Note: the PDK is modified. The flow below ran on ASAP7 with modified .lib files, in which the cells' delays, pin capacitances and power were randomly rescaled. The results are therefore not those of the original ASAP7. The other PDK files (.lef, .gds, wire RC) are unchanged.

$ cat config.mk
export PLATFORM = asap7
export DESIGN_NAME = linearizer_scheduler
export DESIGN_NICKNAME = d
export VERILOG_FILES = /design/src/rtl/linearizer_scheduler.sv
export SDC_FILE = /design/constraint.sdc
export NUM_CORES = 1
export LEC_CHECK = 0
export ABC_AREA = 1
export ABC_CLOCK_PERIOD_IN_PS = 360
export BUFFER_PORTS_ARGS = -buffer_cell BUFx2_ASAP7_75t_R
export CORE_ASPECT_RATIO = 1.2
export CORE_MARGIN = 1.2
export CORE_UTILIZATION = 53
export CORNER = TC
export DETAILED_ROUTE_END_ITERATION = 10
export GPL_ROUTABILITY_DRIVEN = 0
export PLACE_DENSITY = 0.83
export SKIP_CTS_REPAIR_TIMING = 1
export SLEW_MARGIN = 0
export SYNTH_ARGS = -nofsm -noshare
export SYNTH_HDL_FRONTEND = slang
export SYNTH_SLANG_ARGS = --single-unit
export TC_NLDM_LIB_FILES = /design/modified/asap7sc7p5t_AO_RVT_TT_nldm_211120.lib /design/modified/asap7sc7p5t_INVBUF_RVT_TT_nldm_220122.lib /design/modified/asap7sc7p5t_OA_RVT_TT_nldm_211120.lib /design/modified/asap7sc7p5t_SIMPLE_RVT_TT_nldm_211120.lib /design/modified/asap7sc7p5t_SEQ_RVT_TT_nldm_220123.lib
$ cat constraint.sdc
# times in ps, capacitances in fF
create_clock -name clk -period 360 [get_ports clk]
set_input_delay 18 -clock clk [delete_from_list [all_inputs] [get_ports clk]]
set_output_delay 18 -clock clk [all_outputs]
set_load 2 [all_outputs]
$ cat src/rtl/linearizer_scheduler.sv
`default_nettype none
// ============================================================================
// Module   : linearizer_scheduler
// Purpose  : Time-multiplexes one shared combinational Linearizer between
//            CHANNELS requesting oscillator channels. Round-robin arbitration,
//            registered drive of the Linearizer inputs, one-cycle result
//            capture into per-channel response slots, and settle bubbles
//            whenever the Linearizer mode_close select must change.
// Ports    : clk, reset                      - clock / sync active-high reset
//            req_valid/req_in/req_mode_close - per-channel requests (held)
//            req_ready                       - one-hot accept strobe
//            lin_in/lin_mode_close           - registered Linearizer drive
//            lin_result                      - Linearizer combinational result
//            rsp_valid/rsp_result/rsp_ready  - per-channel response slots
//            err                             - sticky per-channel range error
// Options  : LIN_RANGE_CHECK_EN - when defined, accepted inputs >= 3584 are
//            clamped to 3583 and flag err[channel]; otherwise err is 0.
// Revision : 1.0 - initial release
// ============================================================================
module linearizer_scheduler #(
    parameter int CHANNELS      = 4,
    parameter int DW            = 13,
    parameter int SETTLE_CYCLES = 1
) (
    input  logic                   clk,
    input  logic                   reset,
    input  logic [CHANNELS-1:0]    req_valid,
    input  logic [CHANNELS*DW-1:0] req_in,
    input  logic [CHANNELS-1:0]    req_mode_close,
    output logic [CHANNELS-1:0]    req_ready,
    output logic [DW-1:0]          lin_in,
    output logic                   lin_mode_close,
    input  logic [DW-1:0]          lin_result,
    output logic [CHANNELS-1:0]    rsp_valid,
    output logic [CHANNELS*DW-1:0] rsp_result,
    input  logic [CHANNELS-1:0]    rsp_ready,
    output logic [CHANNELS-1:0]    err
);

    localparam int c_cw = (CHANNELS > 1) ? $clog2(CHANNELS) : 1;

    localparam logic [c_cw:0]   c_num_ch      = (c_cw+1)'(CHANNELS);
    localparam logic [c_cw-1:0] c_last_ch     = c_cw'(CHANNELS - 1);
    localparam logic [c_cw-1:0] c_one_idx     = c_cw'(1);
    localparam logic [3:0]      c_settle_init = 4'(SETTLE_CYCLES);

    localparam logic [0:0] c_st_run    = 1'b0;
    localparam logic [0:0] c_st_settle = 1'b1;

    // ------------------------------------------------------------------------
    // State
    // ------------------------------------------------------------------------
    logic [0:0]          r_state;
    logic [c_cw-1:0]     r_rr;
    logic [3:0]          r_settle_cnt;
    logic [DW-1:0]       r_lin_in;
    logic                r_lin_mode_close;
    logic                r_cap_valid;     // a result is on lin_result this cycle
    logic [c_cw-1:0]     r_cap_ch;        // channel that owns that result
    logic [CHANNELS-1:0] r_rsp_valid;
    logic [DW-1:0]       r_rsp_result [CHANNELS];

    // ------------------------------------------------------------------------
    // Combinational
    // ------------------------------------------------------------------------
    logic [DW-1:0]       w_req_data [CHANNELS];
    logic [CHANNELS-1:0] w_eligible;
    logic [c_cw:0]       w_sum;
    logic                w_found;
    logic [c_cw-1:0]     w_grant;
    logic                w_grant_mode;
    logic                w_mode_match;
    logic                w_accept;
    logic                w_switch;
    logic [c_cw-1:0]     w_rr_next;
    logic [DW-1:0]       w_lin_in_next;

    generate
        for (genvar i = 0; i < CHANNELS; i++) begin : g_chan
            localparam logic [c_cw-1:0] c_idx = c_cw'(i);

            assign w_req_data[i] = req_in[i*DW +: DW];

            // A channel with a full slot or a result still in the capture
            // stage must wait; one outstanding request per channel.
            assign w_eligible[i] = req_valid[i] & ~r_rsp_valid[i]
                                 & ~(r_cap_valid & (r_cap_ch == c_idx));

            assign rsp_result[i*DW +: DW] = r_rsp_result[i];
        end
    endgenerate

    // Round-robin search: first eligible channel at or after r_rr.
    always_comb begin
        w_found = 1'b0;
        w_grant = '0;
        w_sum   = '0;
        for (int k = 0; k < CHANNELS; k++) begin
            w_sum = {1'b0, r_rr} + (c_cw+1)'(k);
            if (w_sum >= c_num_ch) begin
                w_sum = w_sum - c_num_ch;
            end
            if (!w_found && w_eligible[w_sum[c_cw-1:0]]) begin
                w_found = 1'b1;
                w_grant = w_sum[c_cw-1:0];
            end
        end
    end

    assign w_grant_mode = req_mode_close[w_grant];
    assign w_mode_match = (w_grant_mode == r_lin_mode_close);

    // reset gates the strobe so no accept is advertised while held in reset.
    assign w_accept = ~reset & (r_state == c_st_run) & w_found &  w_mode_match;
    assign w_switch = ~reset & (r_state == c_st_run) & w_found & ~w_mode_match;

    assign w_rr_next = (w_grant == c_last_ch) ? '0 : (w_grant + c_one_idx);

    always_comb begin
        req_ready = '0;
        if (w_accept) begin
            req_ready[w_grant] = 1'b1;
        end
    end

`ifdef LIN_RANGE_CHECK_EN
    localparam logic [DW-1:0] c_range_lim = DW'(3584);
    localparam logic [DW-1:0] c_range_max = DW'(3583);

    logic                w_over;
    logic [CHANNELS-1:0] r_err;

    assign w_over        = (w_req_data[w_grant] >= c_range_lim);
    assign w_lin_in_next = w_over ? c_range_max : w_req_data[w_grant];

    always_ff @(posedge clk) begin
        if (reset) begin
            r_err <= '0;
        end else if (w_accept && w_over) begin
            r_err[w_grant] <= 1'b1;
        end
    end

    assign err = r_err;
`else
    assign w_lin_in_next = w_req_data[w_grant];
    assign err           = '0;
`endif

    // ------------------------------------------------------------------------
    // Sequential
    // ------------------------------------------------------------------------
    always_ff @(posedge clk) begin
        if (reset) begin
            r_state          <= c_st_run;
            r_rr             <= '0;
            r_settle_cnt     <= '0;
            r_lin_in         <= '0;
            r_lin_mode_close <= 1'b1;
            r_cap_valid      <= 1'b0;
            r_cap_ch         <= '0;
            r_rsp_valid      <= '0;
            for (int i = 0; i < CHANNELS; i++) begin
                r_rsp_result[i] <= '0;
            end
        end else begin
            r_cap_valid <= w_accept;
            r_cap_ch    <= w_grant;

            if (w_accept) begin
                r_lin_in <= w_lin_in_next;
                r_rr     <= w_rr_next;
            end

            case (r_state)
                c_st_run: begin
                    // Pointer is left alone so the same channel wins once the
                    // Linearizer has settled in its requested mode.
                    if (w_switch) begin
                        r_lin_mode_close <= w_grant_mode;
                        r_settle_cnt     <= c_settle_init;
                        r_state          <= c_st_settle;
                    end
                end
                c_st_settle: begin
                    if (r_settle_cnt <= 4'd1) begin
                        r_settle_cnt <= '0;
                        r_state      <= c_st_run;
                    end else begin
                        r_settle_cnt <= r_settle_cnt - 4'd1;
                    end
                end
                default: begin
                    r_state <= c_st_run;
                end
            endcase

            // Ack clears a slot; a capture into the same slot cannot coincide
            // because a full slot blocks eligibility.
            r_rsp_valid <= r_rsp_valid & ~rsp_ready;
            if (r_cap_valid) begin
                r_rsp_valid[r_cap_ch]  <= 1'b1;
                r_rsp_result[r_cap_ch] <= lin_result;
            end
        end
    end

    assign lin_in         = r_lin_in;
    assign lin_mode_close = r_lin_mode_close;
    assign rsp_valid      = r_rsp_valid;

endmodule
`default_nettype wire

$ cat asap7_excerpts/config.mk
# Some lines of asap7/config.mk
# The design's config.mk overrides what is set with ?=.
export DONT_USE_CELLS          = *x1p*_ASAP7* *xp*_ASAP7*
export DONT_USE_CELLS          += SDF* ICG*
export IO_PLACER_H             ?= M4
export IO_PLACER_V             ?= M5
export PLACE_DENSITY ?= 0.60
export MIN_ROUTING_LAYER       ?= M2
export MIN_CLK_ROUTING_LAYER   ?= M4
export MAX_ROUTING_LAYER       ?= M7
$ cat asap7_excerpts/tech.lef
# Some lines of asap7/lef/asap7_tech_1x_201209.lef
LAYER M2
  TYPE ROUTING ;
  DIRECTION HORIZONTAL ;
  WIDTH 0.018 ;
  PITCH 0.045 0.036 ;
END M2
LAYER M3
  TYPE ROUTING ;
  DIRECTION VERTICAL ;
  PITCH 0.036 ;
  WIDTH 0.018 ;
END M3
LAYER M4
  TYPE ROUTING ;
  DIRECTION HORIZONTAL ;
  PITCH 0.048 ;
  WIDTH 0.024 ;
END M4
LAYER M5
  TYPE ROUTING ;
  DIRECTION VERTICAL ;
  PITCH 0.048 ;
  WIDTH 0.024 ;
END M5
LAYER M6
  TYPE ROUTING ;
  DIRECTION HORIZONTAL ;
  PITCH 0.064 ;
  WIDTH 0.032 ;
END M6
LAYER M7
  TYPE ROUTING ;
  DIRECTION VERTICAL ;
  PITCH 0.064 ;
  WIDTH 0.032 ;
  TYPE ROUTING ;
  DIRECTION VERTICAL ;
END M7
# Some lines of asap7/lef/asap7sc7p5t_28_R_1x_220121a.lef
SITE asap7sc7p5t
  CLASS CORE ;
  SIZE 0.054 BY 0.270 ;
END asap7sc7p5t
$ cat asap7_excerpts/setRC.tcl
# Some lines of asap7/setRC.tcl
# Resistance in kohm and capacitance in fF, per um of wire. Final timing uses extracted values instead.
set_layer_rc -layer M2 -resistance 4.62311E-02 -capacitance 1.84542E-01
set_layer_rc -layer M3 -resistance 3.63251E-02 -capacitance 1.53955E-01
set_layer_rc -layer M4 -resistance 2.03083E-02 -capacitance 1.89434E-01
set_layer_rc -layer M5 -resistance 1.93005E-02 -capacitance 1.71593E-01
set_layer_rc -layer M6 -resistance 1.18619E-02 -capacitance 1.76146E-01
set_layer_rc -layer M7 -resistance 1.25311E-02 -capacitance 1.47030E-01
set_wire_rc -signal -resistance 3.23151E-02 -capacitance 1.73323E-01
set_wire_rc -clock -resistance 5.13971E-02 -capacitance 1.44549E-01
$ cat asap7_excerpts/modified/cells.lib
/* modified .lib (not the original values) */
/* Excerpt of the modified library that the flow read. Cells: for some kinds of gate, the type with
   the most instances after synthesis of the first run. It also covers part of the worst setup path
   after synthesis of the first run. Some of that path's arcs have their delay table, with only the
   index points near the path's slews and loads. Of an arc's conditions, only those that set its
   delay on the path are kept. Further tables are examples, with their first few index points only.
   Units and nominal conditions, the same in each file, are given once. Other cells, attributes and
   tables are omitted. */
/* /design/modified/asap7sc7p5t_AO_RVT_TT_nldm_211120.lib (modified) */
library (asap7sc7p5t_AO_RVT_TT_nldm_211120) {
  delay_model : table_lookup;
  capacitive_load_unit (1,ff);
  leakage_power_unit : "1pW";
  time_unit : "1ps";
  voltage_unit : "1V";
  input_threshold_pct_fall : 50;
  input_threshold_pct_rise : 50;
  nom_voltage : 0.7;
  output_threshold_pct_fall : 50;
  output_threshold_pct_rise : 50;
  slew_lower_threshold_pct_fall : 10;
  slew_lower_threshold_pct_rise : 10;
  slew_upper_threshold_pct_fall : 90;
  slew_upper_threshold_pct_rise : 90;
  lu_table_template (delay_template_7x7_x1) {
    variable_1 : input_net_transition;
    variable_2 : total_output_net_capacitance;
  }
  cell (AO32x1_ASAP7_75t_R) {
    area : 0.11664;
    leakage_power () {
      value : 139.169;
    }
    pin (Y) {
      direction : output;
      function : "(A1 * A2 * A3) + (B1 * B2)";
      max_capacitance : 46.08;
    }
    pin (A1) {
      direction : input;
      capacitance : 0.442111;
      rise_capacitance : 0.43869;
      fall_capacitance : 0.442111;
    }
    pin (A2) {
      direction : input;
      capacitance : 0.366847;
      rise_capacitance : 0.366847;
      fall_capacitance : 0.3636;
    }
    pin (A3) {
      direction : input;
      capacitance : 0.409488;
      rise_capacitance : 0.409488;
      fall_capacitance : 0.405725;
    }
    pin (B1) {
      direction : input;
      capacitance : 0.389885;
      rise_capacitance : 0.389885;
      fall_capacitance : 0.389873;
    }
    pin (B2) {
      direction : input;
      capacitance : 0.352997;
      rise_capacitance : 0.352997;
      fall_capacitance : 0.348017;
    }
  }
  cell (AOI21x1_ASAP7_75t_R) {
    area : 0.11664;
    pin (Y) {
      direction : output;
      function : "(!A1 * !B) + (!A2 * !B)";
      max_capacitance : 23.04;
      timing () {
        related_pin : "A2";
        timing_sense : negative_unate;
        timing_type : combinational;
        cell_rise (delay_template_7x7_x1) {
          index_1 ("5, 10, 20");
          index_2 ("0.36, 0.72, 1.44");
          values ( \
            "8.63994, 10.0483, 12.8209", \
            "10.0009, 11.3922, 14.1989", \
            "12.2197, 13.834, 16.8263" \
          );
        }
      }
    }
    pin (A1) {
      direction : input;
      capacitance : 0.979018;
      rise_capacitance : 0.96697;
      fall_capacitance : 0.979018;
    }
    pin (A2) {
      direction : input;
      capacitance : 0.847694;
      rise_capacitance : 0.847694;
      fall_capacitance : 0.846969;
    }
    pin (B) {
      direction : input;
      capacitance : 0.998246;
      rise_capacitance : 0.998246;
      fall_capacitance : 0.996512;
    }
  }
}
/* /design/modified/asap7sc7p5t_INVBUF_RVT_TT_nldm_220122.lib (modified) */
library (asap7sc7p5t_INVBUF_RVT_TT_nldm_211120) {
  lu_table_template (delay_template_7x7_x1) {
    variable_1 : input_net_transition;
    variable_2 : total_output_net_capacitance;
  }
  power_lut_template (power_template_7x7_x1) {
    variable_1 : input_transition_time;
    variable_2 : total_output_net_capacitance;
  }
  cell (BUFx12f_ASAP7_75t_R) {
    area : 0.26244;
    pin (Y) {
      direction : output;
      function : "A";
      max_capacitance : 368.64;
      timing () {
        related_pin : "A";
        timing_sense : positive_unate;
        timing_type : combinational;
        cell_fall (delay_template_7x7_x1) {
          index_1 ("10, 20");
          index_2 ("5.76, 11.52");
          values ( \
            "10.8728, 12.293", \
            "12.9735, 14.3884" \
          );
        }
      }
    }
    pin (A) {
      direction : input;
      capacitance : 1.89773;
      rise_capacitance : 1.89773;
      fall_capacitance : 1.89654;
    }
  }
  cell (BUFx2_ASAP7_75t_R) {
    area : 0.0729;
    leakage_power () {
      value : 190.996;
    }
    pin (Y) {
      direction : output;
      function : "A";
      max_capacitance : 92.16;
      internal_power () {
        related_pin : "A";
        rise_power (power_template_7x7_x1) {
          index_1 ("5, 10, 20");
          index_2 ("1.44, 2.88, 5.76");
          values ( \
            "0.196386, 0.205778, 0.214258", \
            "0.192267, 0.200879, 0.210483", \
            "0.183694, 0.189191, 0.195358" \
          );
        }
      }
    }
    pin (A) {
      direction : input;
      capacitance : 0.432766;
      rise_capacitance : 0.432766;
      fall_capacitance : 0.432726;
    }
  }
  cell (INVx1_ASAP7_75t_R) {
    area : 0.04374;
    leakage_power () {
      value : 56.2747;
    }
    pin (Y) {
      direction : output;
      function : "!A";
      max_capacitance : 46.08;
    }
    pin (A) {
      direction : input;
      capacitance : 0.477345;
      rise_capacitance : 0.477345;
      fall_capacitance : 0.477128;
    }
  }
  cell (INVx2_ASAP7_75t_R) {
    area : 0.05832;
    pin (Y) {
      direction : output;
      function : "!A";
      max_capacitance : 92.16;
      timing () {
        related_pin : "A";
        timing_sense : negative_unate;
        timing_type : combinational;
        cell_rise (delay_template_7x7_x1) {
          index_1 ("10, 20");
          index_2 ("1.44, 2.88");
          values ( \
            "8.03097, 10.8518", \
            "10.7386, 14.3746" \
          );
        }
      }
    }
    pin (A) {
      direction : input;
      capacitance : 0.918464;
      rise_capacitance : 0.918464;
      fall_capacitance : 0.91754;
    }
  }
}
/* /design/modified/asap7sc7p5t_OA_RVT_TT_nldm_211120.lib (modified) */
library (asap7sc7p5t_OA_RVT_TT_nldm_211120) {
  lu_table_template (delay_template_7x7_x1) {
    variable_1 : input_net_transition;
    variable_2 : total_output_net_capacitance;
  }
  power_lut_template (power_template_7x7_x1) {
    variable_1 : input_transition_time;
    variable_2 : total_output_net_capacitance;
  }
  cell (OAI21x1_ASAP7_75t_R) {
    area : 0.11664;
    leakage_power () {
      value : 291.377;
    }
    pin (Y) {
      direction : output;
      function : "(!A1 * !A2) + (!B)";
      max_capacitance : 46.08;
      timing () {
        related_pin : "B";
        timing_sense : negative_unate;
        timing_type : combinational;
        when : "(!A1 * A2)";
        cell_fall (delay_template_7x7_x1) {
          index_1 ("5, 10");
          index_2 ("1.44, 2.88");
          values ( \
            "6.34089, 8.8888", \
            "7.24833, 9.8221" \
          );
        }
      }
      internal_power () {
        related_pin : "B";
        when : "(!A1 * A2)";
        rise_power (power_template_7x7_x1) {
          index_1 ("5, 10");
          index_2 ("0.72, 1.44");
          values ( \
            "0.340016, 0.343668", \
            "0.330112, 0.336726" \
          );
        }
      }
    }
    pin (A1) {
      direction : input;
      capacitance : 1.22364;
      rise_capacitance : 1.22364;
      fall_capacitance : 1.20676;
    }
    pin (A2) {
      direction : input;
      capacitance : 1.04775;
      rise_capacitance : 1.04775;
      fall_capacitance : 1.04766;
    }
    pin (B) {
      direction : input;
      capacitance : 1.37576;
      rise_capacitance : 1.37341;
      fall_capacitance : 1.37576;
    }
  }
}
/* /design/modified/asap7sc7p5t_SIMPLE_RVT_TT_nldm_211120.lib (modified) */
library (asap7sc7p5t_SIMPLE_RVT_TT_nldm_211120) {
  lu_table_template (delay_template_7x7_x1) {
    variable_1 : input_net_transition;
    variable_2 : total_output_net_capacitance;
  }
  cell (AND3x1_ASAP7_75t_R) {
    area : 0.08748;
    leakage_power () {
      value : 217.642;
    }
    pin (Y) {
      direction : output;
      function : "(A * B * C)";
      max_capacitance : 46.08;
      timing () {
        related_pin : "A";
        timing_sense : positive_unate;
        timing_type : combinational;
        cell_rise (delay_template_7x7_x1) {
          index_1 ("10, 20, 40");
          index_2 ("1.44, 2.88, 5.76, 11.52");
          values ( \
            "20.0012, 24.733, 33.4954, 50.407", \
            "22.0407, 26.8191, 35.5634, 52.501", \
            "25.7293, 30.5682, 39.3281, 56.2379" \
          );
        }
      }
    }
    pin (A) {
      direction : input;
      capacitance : 0.572062;
      rise_capacitance : 0.571429;
      fall_capacitance : 0.572062;
    }
    pin (B) {
      direction : input;
      capacitance : 0.536425;
      rise_capacitance : 0.536425;
      fall_capacitance : 0.524868;
    }
    pin (C) {
      direction : input;
      capacitance : 0.535721;
      rise_capacitance : 0.535721;
      fall_capacitance : 0.523099;
    }
  }
  cell (NAND2x1_ASAP7_75t_R) {
    area : 0.08748;
    leakage_power () {
      value : 108.57;
    }
    pin (Y) {
      direction : output;
      function : "(!A) + (!B)";
      max_capacitance : 46.08;
      timing () {
        related_pin : "A";
        timing_sense : negative_unate;
        timing_type : combinational;
        cell_rise (delay_template_7x7_x1) {
          index_1 ("5, 10, 20");
          index_2 ("0.72, 1.44, 2.88");
          values ( \
            "10.3771, 13.3413, 19.1228", \
            "12.0925, 15.154, 20.9162", \
            "15.7507, 18.7545, 24.5881" \
          );
        }
      }
    }
    pin (A) {
      direction : input;
      capacitance : 0.960478;
      rise_capacitance : 0.960478;
      fall_capacitance : 0.925352;
    }
    pin (B) {
      direction : input;
      capacitance : 0.960621;
      rise_capacitance : 0.959178;
      fall_capacitance : 0.960621;
    }
  }
  cell (NOR2x1_ASAP7_75t_R) {
    area : 0.08748;
    leakage_power () {
      value : 128.839;
    }
    pin (Y) {
      direction : output;
      function : "(!A * !B)";
      max_capacitance : 46.08;
    }
    pin (A) {
      direction : input;
      capacitance : 0.821115;
      rise_capacitance : 0.790269;
      fall_capacitance : 0.821115;
    }
    pin (B) {
      direction : input;
      capacitance : 0.834088;
      rise_capacitance : 0.834088;
      fall_capacitance : 0.832062;
    }
  }
  cell (NOR2x2_ASAP7_75t_R) {
    area : 0.1458;
    pin (Y) {
      direction : output;
      function : "(!A * !B)";
      max_capacitance : 92.16;
      timing () {
        related_pin : "B";
        timing_sense : negative_unate;
        timing_type : combinational;
        cell_rise (delay_template_7x7_x1) {
          index_1 ("10, 20");
          index_2 ("1.44, 2.88");
          values ( \
            "9.59423, 12.4872", \
            "12.0554, 15.5297" \
          );
        }
      }
    }
    pin (A) {
      direction : input;
      capacitance : 1.58325;
      rise_capacitance : 1.52736;
      fall_capacitance : 1.58325;
    }
    pin (B) {
      direction : input;
      capacitance : 1.68168;
      rise_capacitance : 1.68168;
      fall_capacitance : 1.67569;
    }
  }
  cell (OR2x2_ASAP7_75t_R) {
    area : 0.08748;
    pin (Y) {
      direction : output;
      function : "(A) + (B)";
      max_capacitance : 92.16;
      timing () {
        related_pin : "A";
        timing_sense : positive_unate;
        timing_type : combinational;
        cell_rise (delay_template_7x7_x1) {
          index_1 ("5, 10, 20");
          index_2 ("1.44, 2.88");
          values ( \
            "11.401, 13.4798", \
            "12.488, 14.5767", \
            "14.563, 16.6248" \
          );
        }
      }
    }
    pin (A) {
      direction : input;
      capacitance : 0.506717;
      rise_capacitance : 0.495458;
      fall_capacitance : 0.506717;
    }
    pin (B) {
      direction : input;
      capacitance : 0.520764;
      rise_capacitance : 0.520764;
      fall_capacitance : 0.519559;
    }
  }
  cell (OR3x1_ASAP7_75t_R) {
    area : 0.08748;
    leakage_power () {
      value : 139.289;
    }
    pin (Y) {
      direction : output;
      function : "(A) + (B) + (C)";
      max_capacitance : 46.08;
    }
    pin (A) {
      direction : input;
      capacitance : 0.591509;
      rise_capacitance : 0.591509;
      fall_capacitance : 0.589412;
    }
    pin (B) {
      direction : input;
      capacitance : 0.553062;
      rise_capacitance : 0.541743;
      fall_capacitance : 0.553062;
    }
    pin (C) {
      direction : input;
      capacitance : 0.553348;
      rise_capacitance : 0.540973;
      fall_capacitance : 0.553348;
    }
  }
  cell (TIELOx1_ASAP7_75t_R) {
    area : 0.04374;
    leakage_power () {
      value : 2.13571;
    }
    pin (L) {
      direction : output;
      function : "0";
    }
  }
  cell (XOR2x2_ASAP7_75t_R) {
    area : 0.16038;
    leakage_power () {
      value : 241.688;
    }
    pin (Y) {
      direction : output;
      function : "(A * !B) + (!A * B)";
      max_capacitance : 92.16;
      timing () {
        related_pin : "A";
        timing_sense : positive_unate;
        timing_type : combinational;
        when : "!B";
        cell_rise (delay_template_7x7_x1) {
          index_1 ("5, 10");
          index_2 ("1.44, 2.88, 5.76");
          values ( \
            "17.022, 19.9089, 24.8565", \
            "17.9134, 20.7983, 25.7458" \
          );
        }
      }
    }
    pin (A) {
      direction : input;
      capacitance : 0.994504;
      rise_capacitance : 0.906279;
      fall_capacitance : 0.994504;
    }
    pin (B) {
      direction : input;
      capacitance : 1.04979;
      rise_capacitance : 1.04979;
      fall_capacitance : 1.04148;
    }
  }
}
/* /design/modified/asap7sc7p5t_SEQ_RVT_TT_nldm_220123.lib (modified) */
library (asap7sc7p5t_SEQ_RVT_TT_nldm_220123) {
  lu_table_template (delay_template_7x7) {
    variable_1 : input_net_transition;
    variable_2 : total_output_net_capacitance;
  }
  power_lut_template (passive_power_template_7x1) {
    variable_1 : input_transition_time;
  }
  cell (DFFHQNx1_ASAP7_75t_R) {
    area : 0.2916;
    leakage_power () {
      value : 250.413;
    }
    pin (QN) {
      direction : output;
      function : "IQN";
      max_capacitance : 46.08;
      timing () {
        related_pin : "CLK";
        timing_sense : non_unate;
        timing_type : rising_edge;
        cell_fall (delay_template_7x7) {
          index_1 ("5, 10");
          index_2 ("1.44, 2.88");
          values ( \
            "43.541, 50.6926", \
            "45.0352, 52.1875" \
          );
        }
      }
    }
    pin (CLK) {
      direction : input;
      capacitance : 0.427262;
      rise_capacitance : 0.42702;
      fall_capacitance : 0.427262;
      internal_power () {
        when : "(!D * !QN)";
        fall_power (passive_power_template_7x1) {
          index_1 ("5, 10");
          values ( \
            "0.430378, 0.427804" \
          );
        }
      }
    }
    pin (D) {
      direction : input;
      capacitance : 0.50294;
      rise_capacitance : 0.50294;
      fall_capacitance : 0.500135;
    }
    ff (IQN,IQNN) {
      clocked_on : "CLK";
      next_state : "!D";
    }
  }
}
# results with the modified .lib
**Cells and area after synthesis of the first run, for the excerpt's cell types**

Instances and area:

| cell | number | area (um^2) |
|---|---|---|
| INVx1 | 97 | 4.243 |
| DFFHQNx1 | 80 | 23.328 |
| BUFx2 | 72 | 5.249 |
| OAI21x1 | 54 | 6.299 |
| AND3x1 | 46 | 4.024 |
| AO32x1 | 39 | 4.549 |
| NOR2x1 | 26 | 2.274 |
| AOI21x1 | 20 | 2.333 |
| OR3x1 | 16 | 1.400 |
| NAND2x1 | 9 | 0.787 |
| INVx2 | 5 | 0.292 |
| OR2x2 | 4 | 0.350 |
| XOR2x2 | 3 | 0.481 |
| NOR2x2 | 2 | 0.292 |
| BUFx12f | 1 | 0.262 |
| TIELOx1 | 1 | 0.044 |
| types not in the excerpt (9) | 74 | 7.363 |
| all cells | 549 | 63.569 |

**Slew, load and delay along the worst setup path after synthesis of the first run**

Ideal clock, no wire load.

- Path type: register to register
- Clock arrival at the launching flip-flop: 0.0 ps

Arcs:

| cell | arc | edge in and out | input slew (ps) | load capacitance (fF) | cell delay (ps) | arrival at the output (ps) |
|---|---|---|---|---|---|---|
| DFFHQNx1 | CLK to QN | rise to fall | 0.0 | 2.83 | 49.0 | 49.0 |
| INVx1 | A to Y | fall to rise | 29.8 | 1.53 | 17.8 | 66.7 |
| AND3x1 | A to Y | rise to rise | 20.6 | 4.83 | 32.9 | 99.6 |
| OAI21x1 | A2 to Y | rise to fall | 35.0 | 1.83 | 10.6 | 110.2 |
| OAI21x1 | B to Y | fall to rise | 14.3 | 2.52 | 7.9 | 118.1 |
| OAI21x1 | A2 to Y | rise to fall | 20.1 | 3.53 | 12.0 | 130.1 |
| OR3x1 | B to Y | fall to fall | 17.0 | 1.68 | 21.2 | 151.4 |
| NOR2x2 | B to Y | fall to rise | 11.2 | 2.36 | 11.8 | 163.2 |
| OR2x2 | A to Y | rise to rise | 18.8 | 0.97 | 13.6 | 176.8 |
| BUFx6f | A to Y | rise to rise | 5.7 | 6.58 | 10.8 | 187.6 |
| OAI21x1 | B to Y | rise to fall | 8.4 | 2.82 | 9.4 | 197.0 |
| INVx2 | A to Y | fall to rise | 14.2 | 1.65 | 9.6 | 206.6 |
| OA21x2 | A1 to Y | rise to rise | 10.7 | 1.22 | 13.6 | 220.2 |
| OAI21x1 | A1 to Y | rise to fall | 7.3 | 3.74 | 10.4 | 230.5 |
| BUFx6f | A to Y | fall to fall | 19.5 | 12.55 | 16.6 | 247.1 |
| BUFx12f | A to Y | fall to fall | 11.4 | 8.47 | 11.8 | 259.0 |
| AOI21x1 | A2 to Y | fall to rise | 6.2 | 0.50 | 9.5 | 268.5 |

- Arrival: 268.5 ps
- Data required time: 342.4 ps
- Path slack: 74.0 ps

# results with the modified .lib
==> results of run 1 <==
[critical path, delay by kind of cell (launching register included)]
family / cells / cell delay [ps]
and+or+nand+nor: 6 / 119
DFF: 1 / 52
AOI/OAI and AO/OA: 6 / 81
buffers and inverters: 3 / 38
[worst max-delay path by stage]
stage	from	end	slack, ps	depth (start not counted)
floorplan	r_cap_valid	lin_in[0]	74	16
global placement	r_cap_valid	req_ready[2]	28	14
detailed placement	r_cap_valid	req_ready[2]	22	14
CTS	r_cap_valid	req_ready[2]	-18	14
global route	r_cap_ch[1]	req_ready[2]	-2	14
finish	r_cap_ch[1]	req_ready[1]	11	15
[layer usage]
layer / track usage (%) / part of all wire [%] / vias to the layer above
M7: 0 / 0 / -
M6: 0 / 0 / 0
M5: 3.466 / 4.2 / 2
M4: 5.192 / 15 / 70
M3: 18.78 / 47 / 358
M2: 19.65 / 33 / 2547
M1: - / - / 1997
[cell type report]
type / count / area (µm²)
clock inverters: 5 / 0.4666
well taps: 86 / 2.508
tie cells: 4 / 0.1750
repair buffers: 175 / 13.08
multi-input cells: 288 / 29.57
fillers: 651 / 40.63
inverters: 102 / 4.534
flip-flops and latches: 80 / 23.33
clock buffers: 11 / 1.064
[flip-flops by register name (all words and copies together) (netlist names)]
| signal | flops |
|---|---|
| rsp_valid | 4 |
| r_settle_cnt | 4 |
| r_cap_ch | 2 |
| r_rr | 2 |
| lin_mode_close | 1 |
| r_cap_valid | 1 |
| r_state | 1 |
| r_rsp_result | 52 |
| lin_in | 13 |
[cells by family after synthesis]
kind of cell              count (synthesis)
other                                     1
xor gates and xnor gates                  3
buffers and inverters                   180
and+or+nand+nor                         119
AOI/OAI and AO/OA                       166
DFF                                      80
[stage by stage]
stage | TNS, ps | setup slack, ps | hold slack (ps)
5_1_grt | -3.100 | -1.591 | 1.002
2_1_floorplan | 0 | 73.95 | 26.94
3_3_place_gp | 0 | 27.92 | 34.10
4_1_cts | -29.97 | -18.37 | -4.814
3_5_place_dp | 0 | 21.74 | 34.52
6_report | 0 | 11.24 | 2.495
[cells in the final DEF (no fill, tap or decap), drive strengths merged]
cell type,Yosys,routed
TIELO,1,4
AO21,17,17
OR4,1,1
NAND2,9,9
AND3,46,46
XOR2,3,3
NOR3,1,1
NOR2,28,28
BUF,78,186
OR2,4,4
OR3,16,16
INV,102,107
OA21,35,35
OAI21,54,54
AO32,39,39
DFFHQN,80,80
AND2,14,14
OAI22,1,1
AOI21,20,20
[power breakdown]
part           leakage [nW]  internal, mW  switching [mW]
Sequential             19.2         0.235          0.0212
Clock                  2.31        0.0674          0.0862
Combinational          73.8         0.267           0.338
==> metrics.cfg, run 1 <==
[outcome]
status = finished clean

[route]
wl_m3_um = 677
vias = 4974
drc_errors = 0
initialDrtViolationCount = 80
wl_mm = 1.431
dr.pass1.iters = 3
via_per_inst = 6.623
wl_per_cell_um = 1.905
wl_m4_um = 216
m2_length_um = 477
detail-route-antenna-nets = 0

[cts]
cts_tree = done
cts_inserted_buffers = 9
cts_buffer_depth = 2
clockRootBuffer = BUFx4
cts_sinks = 80
clkLatencyLatePin_ps = 36
clk_pin_slew_worst_paths_ps = 15
htreeDepth = 3

[synth]
synth_cell_types = 25
synth_async_sr_flop_share_pct = 0
synth_compound_area_share_pct = 28.92
synthXorXnorAreaFrac_pct = 0.7569
syn_area_per_cell_um2 = 0.1158
synth_warnings = 1
yosysTopAreaCell = DFFHQNx1
ys_seq_elements = 80
synth_most_common_cell = INVx1
yosysTopAreaCellShare_pct = 36.70
ys.flop_type = DFFHQNx1
seq_area_frac_synth_pct = 36.70
synth_fa_ha_area_share_pct = 0
netlist_instances = 549
synthTopCellsByArea = DFFHQNx1 37%, OAI21x1 9.9%, BUFx2 8.3%
synth-simple-area-share_pct = 16.79
syn-cell-area_um2 = 63.57
synth_common_cells = 97 x INVx1, 80 x DFFHQNx1, 72 x BUFx2, 54 x OAI21x1, 46 x AND3x1
synth_comb_area_leader = compound AO/OA/AOI/OAI gates

[pwr]
powerDensity_nw_per_um2 = 13580
p_leak_nw = 95.38
p_total_mw = 1.015
max-vdd-ir-drop_mv = 7.506

[placement]
dpl_cell_area_um2 = 72.19
io_buffers = 152
dp_hpwl_mm = 1.134
dp.cells = 723

[setup_path]
worst_ep_required_time_ps = 342
ff2ff_path_depth = 15
crit_arrival_ps = 331
worstReg2RegStart = r_cap_ch[1]
endpoint_kind = primary output
worst_r2r_endpoint = lin_in[2]
crit_slowest_cell = DFFHQNx1
crit_path_start_kind = flip-flop
worstPathMaxFanout = 18
crit_path_frequent_cell = OAI21x1
cp_cell_sequence = OR2x2, OAI21x1, NOR2x1, OAI21x1, OAI21x1, OR3x1, NOR2x2, OR2x4, OAI21x1, INVx2, OA21x2, OAI21x1, INVx2, AND3x1, BUFx2
max_stage_delay_ps = 52
critical_path_class = flip-flop to primary output
r2r_slack_ps = 40

[run]
drv_cap = 0

[cells_and_area]
stdcell_count = 751
nets = 739
drive_above_1_share_pct = 38.20
post-route-util_pct = 64.78
syn_to_final_growth_pct = 17.55
stdcell_area_um2 = 74.72
diodes = 0

[floorplan]
die-area_um2 = 178.5
initial_core_util_pct = 55.11
num_rows = 43
die_w_um = 12.40
core_area_um2 = 115.4
ioPinCount = 157
chipHeight_um = 14.40

[worst_hold_path]
holdPathEnd = r_rsp_result[1][9]
holdPathStages = 2
hold_class = primary input to flip-flop
min_from = lin_result[9]

[timing]
relSlewSlack_pct = 73.95
worst_pin_slew_ps = 83.36
fin_crit_sh_pct = 96.88
fin_skew_ps = 2.624
drv_slew = 0
finalSetupViolCount = 0
max_freq_ghz = 2.867
post-route-min-period_ps = 348.8
hold_viol_final = 0

[global_routing]
grt_max_degree = 53
grt_pass1_vias = 4835
gr-usage-all-layers_pct = 9.591
grt_pass1_wl_mm = 2.250
overflow = 0

(Power assumes the default switching activity.)
==> run 2, diff against run 1 <==
--- a/config.mk
+++ b/config.mk
@@ -8,13 +8,15 @@
 export ABC_AREA = 1
 export ABC_CLOCK_PERIOD_IN_PS = 360
 export BUFFER_PORTS_ARGS = -buffer_cell BUFx2_ASAP7_75t_R
+export CELL_PAD_IN_SITES_DETAIL_PLACEMENT = 1
+export CELL_PAD_IN_SITES_GLOBAL_PLACEMENT = 2
 export CORE_ASPECT_RATIO = 1.2
 export CORE_MARGIN = 1.2
-export CORE_UTILIZATION = 53
+export CORE_UTILIZATION = 31
 export CORNER = TC
 export DETAILED_ROUTE_END_ITERATION = 10
 export GPL_ROUTABILITY_DRIVEN = 0
-export PLACE_DENSITY = 0.83
+export PLACE_DENSITY_LB_ADDON = 0.1
 export SKIP_CTS_REPAIR_TIMING = 1
 export SLEW_MARGIN = 0
 export SYNTH_ARGS = -nofsm -noshare
# results with the modified .lib
==> run 2 against run 1 <==
Effect of this change: sequential share of layout area down 1.4 points; maximum frequency up 1.6%; register-to-register slack better by 11 ps; flip-flop and latch count unchanged; count of clock-buffer cells in the layout down 2; critical path depth down 1; sequential power about the same; global-route usage down 2.4 points; combinational power up 3.6%; total power up 3.9%; critical path type unchanged; largest power group unchanged.
==> metrics.cfg, run 2 (same netlist as run 1, synthesis figures left out) <==
[timing]
max_freq_ghz = 2.915  ; +1.6%
post-route-min-period_ps = 343.1  ; -5.659 ps
finalSetupViolCount = 0  ; unchanged
hold_viol_final = 0  ; unchanged
hold_ws_ps = 3.529  ; +1.035 ps
fin_skew_ps = 2.999  ; +0.3745 ps
fin_setup_tns_ps = 0  ; unchanged
drv_slew = 0  ; unchanged
setup_ws_ps = 16.89  ; +5.659 ps
relSlewSlack_pct = 70.33  ; -3.6 points
fin_crit_sh_pct = 95.31  ; -1.6 points
worst_pin_slew_ps = 94.96  ; +11.60 ps

[route]
initialDrtViolationCount = 89  ; +11%
wl_m4_um = 128  ; -41%
m2_length_um = 631  ; +32%
detail-route-antenna-nets = 0  ; unchanged
vias = 5056  ; +1.6%
via_per_inst = 6.352  ; -4.1%
dr.pass1.iters = 4  ; +1
wl_per_cell_um = 2.090  ; +9.7%
drc_errors = 0  ; unchanged
wl_mm = 1.664  ; +16%
wl_m3_um = 817  ; +21%

[global_routing]
grt_max_degree = 53  ; unchanged
m4_usage_pct = 3.082  ; -2.1 points
m3_usage_pct = 14.70  ; -4.1 points
gr-usage-all-layers_pct = 7.143  ; -2.4 points
grt_use_m2_pct = 14.03  ; -5.6 points
grt_pass1_wl_mm = 2.519  ; +12%
grt-busiest-layer = M3
grt_pass1_vias = 4923  ; +1.8%
overflow = 0  ; unchanged

[cells_and_area]
post-route-util_pct = 39.03  ; -26 points
fillCellCount = 1335  ; +110%
nets = 756  ; +2.3%
syn_to_final_growth_pct = 22.96
diodes = 0  ; unchanged
stdcell_area_um2 = 78.16  ; +4.6%
drive_above_1_share_pct = 40.03  ; +1.8 points
mostFrequentLayoutCells = 170 x BUFx2, 96 x INVx1, 80 x DFFHQNx1, 54 x OAI21x1, 46 x AND3x1
top_register = r_rsp_result
largest_reg_flops = 52  ; unchanged
stdcell_count = 796  ; +6.0%
layout_commonest_cell = BUFx2

[pwr]
p_total_mw = 1.054  ; +3.9%
switching_share_pct = 44.67  ; +0.77 points
p_seq_share_pct = 24.1  ; -1.2 points
clkPwrFrac_pct = 16.4  ; +1.3 points
p_comb_share_pct = 59.4  ; -0.2 points
powerDensity_nw_per_um2 = 13490  ; -0.67%
power.switching_uw = 470.9  ; +5.7%
max-vdd-ir-drop_mv = 4.274  ; -43%
p_int_uw = 583.2  ; +2.5%
p_leak_nw = 98.09  ; +2.8%

[cts]
cts_tree = done
clk_pin_slew_worst_paths_ps = 17  ; +2 ps
cts_inserted_buffers = 9  ; unchanged
cts_buffer_depth = 2  ; unchanged
clockRootBuffer = BUFx4
cts_sinks = 80  ; unchanged
htreeDepth = 3  ; unchanged
clkLatencyLatePin_ps = 38  ; +2 ps

[setup_path]
crit_arrival_ps = 325  ; -6 ps
max_stage_delay_ps = 56  ; +4 ps
crit_path_frequent_cell = OAI21x1
cp_top_family = simple AND/OR/NAND/NOR gates
critical_path_class = flip-flop to primary output
endpoint_kind = primary output
crit_slowest_cell = DFFHQNx1
cp_cell_sequence = OR2x2, OAI21x1, NOR2x1, OAI21x1, OAI21x1, OR4x1, AND3x1, OAI21x1, INVx2, OA21x2, OAI21x1, NOR2x2, AND2x2, BUFx2
worst_ep_required_time_ps = 342  ; about the same
worstPathMaxFanout = 7  ; -11
worst-path-buf-inv = 2  ; -1
crit_path_start_kind = flip-flop

[worst_hold_path]
hold_class = primary input to flip-flop

[placement]
dp.cells = 754  ; +4.3%
dp_hpwl_mm = 1.307  ; +15%
io_buffers = 152  ; unchanged
dp_slack_ps = 36.56  ; +14.83 ps
dpl_cell_area_um2 = 73.26  ; +1.5%

[floorplan]
ioPinCount = 157  ; unchanged
num_rows = 57  ; +33%
initial_core_util_pct = 31.74  ; -23 points
die-area_um2 = 279.8  ; +57%
chipHeight_um = 18.09  ; +26%
die_w_um = 15.47  ; +25%
core_area_um2 = 200.3  ; +74%

[run]
drv_cap = 0  ; unchanged

[outcome]
status = finished clean

[run 2: cell types whose count changed in the layout (fill, tap and decap cells not counted), sizes merged]
cell,delta
CKINVDC,+5
INV,-3
BUF,+15
[run 2: worst min-delay path, stage by stage]
cell	delay [ps]
BUFx2	8
BUFx2	16
AOI21x1	10
[run 2: path summary, 6_finish.rpt]
| path | start | end | slack, ps | cells after the start |
|---|---|---|---|---|
| hold reg to reg | lin_in[12] | lin_in[12] | 44 | 1 |
| hold / removal | reset | r_settle_cnt[0] | 4 | 3 |
| setup reg to reg | r_cap_valid | lin_in[2] | 50 | 15 |
| setup / recovery | r_cap_valid | req_ready[2] | 17 | 14 |
[run 2: power by group through the flow]
stage | clock network (mW) | logic, mW | registers (mW)
after floorplan | 0 | 0.545 | 0.257
after global placement | 0 | 0.604 | 0.263
after detailed placement | 0 | 0.607 | 0.263
after CTS | 0.178 | 0.608 | 0.257
after global routing | 0.186 | 0.663 | 0.256
final | 0.173 | 0.627 | 0.254
[run 2: per-layer routing]
layer  vias to the layer above  share of wire, %
M7                           -                 0
M6                           0                 0
M5                           0               5.3
M4                          86               7.7
M3                         240                49
M2                        2699                38
M1                        2031                 -
[run 2: final cells by class]
type,count,area [µm²],area share (%)
multi-input combinational,288,29.68,37.98
clock buffer,9,0.9185,1.175
sequential,80,23.33,29.85
timing repair buffer,192,14.38,18.39
inverter,102,4.549,5.820
clock inverter,7,1.808,2.313
tap,114,3.324,4.253
tie,4,0.1750,0.2238
==> run 3, diff against run 2 <==
--- a/config.mk
+++ b/config.mk
@@ -6,13 +6,13 @@
 export NUM_CORES = 1
 export LEC_CHECK = 0
 export ABC_AREA = 1
-export ABC_CLOCK_PERIOD_IN_PS = 360
+export ABC_CLOCK_PERIOD_IN_PS = 445
 export BUFFER_PORTS_ARGS = -buffer_cell BUFx2_ASAP7_75t_R
 export CELL_PAD_IN_SITES_DETAIL_PLACEMENT = 1
 export CELL_PAD_IN_SITES_GLOBAL_PLACEMENT = 2
 export CORE_ASPECT_RATIO = 1.2
 export CORE_MARGIN = 1.2
-export CORE_UTILIZATION = 31
+export CORE_UTILIZATION = 34
 export CORNER = TC
 export DETAILED_ROUTE_END_ITERATION = 10
 export GPL_ROUTABILITY_DRIVEN = 0
==> constraint.sdc (replaced) <==
# times in ps, capacitances in fF
create_clock -name clk -period 445 [get_ports clk]
set_input_delay 22.25 -clock clk [delete_from_list [all_inputs] [get_ports clk]]
set_output_delay 22.25 -clock clk [all_outputs]
set_load 2 [all_outputs]
# results with the modified .lib
==> run 3 against run 2 <==
Effect of this change: combinational power decreased by 25%; via count is 2.7% lower; die area down 7.6%; highest routed layer unchanged; worst setup slack improved by 21 ps; clock power decreased by 20%.
==> metrics.cfg, run 3 (same netlist as run 1, synthesis figures left out) <==
[route]
top_layer = M5
wl_per_cell_um = 2.120  ; +1.4%
detail-route-antenna-nets = 0  ; unchanged
initialDrtViolationCount = 84  ; -5.6%
wl_m3_um = 749  ; -8.3%
dr.pass1.iters = 4  ; unchanged
wl_mm = 1.613  ; -3.1%
drc_errors = 0  ; unchanged
vias = 4917  ; -2.7%
wl_m4_um = 142  ; +11%
via_per_inst = 6.461  ; +1.7%
m2_length_um = 638  ; +1.1%

[placement]
dp_hpwl_mm = 1.249  ; -4.4%
io_buffers = 152  ; unchanged
dp.cells = 743  ; -1.5%

[timing]
drv_slew = 0  ; unchanged
fin_setup_tns_ps = 0  ; unchanged
relSlewSlack_pct = 71.97  ; +1.6 points
post-route-min-period_ps = 407.3
hold_viol_final = 0  ; unchanged
max_freq_ghz = 2.455
rsz0062_at_grt = false
finalSetupViolCount = 0  ; unchanged
fin_crit_sh_pct = 91.53
worst_pin_slew_ps = 89.70  ; -5.262 ps
fin_skew_ps = 3.185  ; +0.1867 ps

[cts]
cts_sinks = 80  ; unchanged
htreeDepth = 3  ; unchanged
clk_pin_slew_worst_paths_ps = 18  ; about the same
cts_inserted_buffers = 9  ; unchanged
clkLatencyLatePin_ps = 37  ; about the same
cts_tree = done
cts_buffer_depth = 2  ; unchanged
clockRootBuffer = BUFx4

[cells_and_area]
syn_to_final_growth_pct = 19.06
drive_above_1_share_pct = 37.06  ; -3.0 points
multi_input_area_um2 = 29.54  ; -0.49%
diodes = 0  ; unchanged
mostFrequentLayoutCells = 154 x BUFx2, 97 x INVx1, 80 x DFFHQNx1, 54 x OAI21x1, 46 x AND3x1
ff_latch_area_um2 = 23.33  ; unchanged
layout_commonest_cell = BUFx2
stdcell_count = 761  ; -4.4%
fillCellCount = 1246  ; -6.7%
largest_reg_flops = 52  ; unchanged
nets = 727  ; -3.8%
top_register = r_rsp_result

[global_routing]
grt_pass1_vias = 4939  ; +0.33%
grt_pass1_wl_mm = 2.572  ; +2.1%
overflow = 0  ; unchanged
grt_max_degree = 53  ; unchanged
gr-usage-all-layers_pct = 7.629  ; +0.49 points

[setup_path]
crit_path_frequent_cell = OAI21x1
crit_arrival_ps = 385  ; +60 ps
max_stage_delay_ps = 74  ; +18 ps
endpoint_kind = primary output
worstPathMaxFanout = 30  ; +23
worst_ep_required_time_ps = 423  ; +81 ps
crit_slowest_cell = DFFHQNx1
crit_path_start_kind = flip-flop
cp_cell_sequence = NOR2x2, OAI21x1, OAI21x1, AND2x4, OR3x1, NOR2x2, OR2x2, AOI21x1, OA21x2, OAI21x1, BUFx3, NOR2x1, BUFx2
critical_path_class = flip-flop to primary output

[pwr]
max-vdd-ir-drop_mv = 3.404  ; -20%
p_seq_share_pct = 25.4  ; +1.3 points
p_comb_share_pct = 57.6  ; -1.8 points
p_leak_nw = 93.15  ; -5.0%
switching_share_pct = 45.53  ; +0.87 points
power.switching_uw = 373.1  ; -21%
p_int_uw = 446.2  ; -24%
clkPwrFrac_pct = 16.9  ; +0.5 points
powerDensity_nw_per_um2 = 10830  ; -20%

[floorplan]
chipHeight_um = 17.38  ; -3.9%
num_rows = 54  ; -5.3%
core_area_um2 = 181.1  ; -9.6%
ioPinCount = 157  ; unchanged
die_w_um = 14.88  ; -3.8%
initial_core_util_pct = 35.10  ; +3.4 points
die-area_um2 = 258.6  ; -7.6%

[outcome]
status = finished clean

[run]
drv_cap = 0  ; unchanged

[worst_hold_path]
hold_class = primary input to flip-flop

## run 3: per-layer routing
metal | GRT usage [%] | vias up
M3 | 15.00 | 252
M7 | 0 | -
M4 | 3.547 | 77
M6 | 0 | 0
M2 | 15.89 | 2615
M1 | - | 1973
M5 | 2.904 | 0
## run 3: power groups by stage
stage	Clock [mW]	Combinational, mW	Sequential, mW
floorplan	0	0.441	0.208
CTS	0.141	0.477	0.209
global placement	0	0.472	0.214
global route	0.148	0.502	0.210
finish	0.139	0.472	0.208
detailed placement	0	0.476	0.215
## run 3: path summary, 6_finish.rpt
kind                start      endpoint  slack (ps)  depth (start not counted)
min reg2reg     lin_in[0]     lin_in[0]          44                          1
min          rsp_ready[3]  rsp_valid[3]           1                          3
max reg2reg   r_cap_ch[0]       r_rr[0]          84                         14
max           r_cap_ch[0]  req_ready[3]          38                         13
## run 3: worst max-delay path: cells and delay by family (launching register included)
kind / cells / cell delay (ps)
simple gates: 6 / 145
compound gates: 5 / 75
flops: 1 / 74
buf+inv: 2 / 47
## run 3: through the flow
| step | util [%] | area (µm²) | setup slack [ps] | hold WS (ps) | power (mW) |
|---|---|---|---|---|---|
| detailed placement | 40.09 | 72.59 | 73.71 | 40.73 | 0.6905 |
| finish | 41.80 | 75.68 | 37.68 | 1.177 | 0.8193 |
| global placement | 40.09 | 72.59 | 79.23 | 39.48 | 0.6865 |
| global route | 41.80 | 75.68 | 15.58 | 0.09803 | 0.8599 |
| floorplan | - | 63.70 | 156.1 | 31.19 | 0.6489 |
| CTS | 41.72 | 75.54 | 30.39 | -1.516 | 0.8272 |
## run 3: layout make-up
cell class | instances | share of cell area (%)
timing repair buffer | 163 | 15.87
clock inverter | 7 | 2.678
inverter | 102 | 5.991
multi-input combinational | 288 | 39.03
clock buffer | 9 | 1.214
tie | 4 | 0.2312
sequential | 80 | 30.82
tap | 108 | 4.161
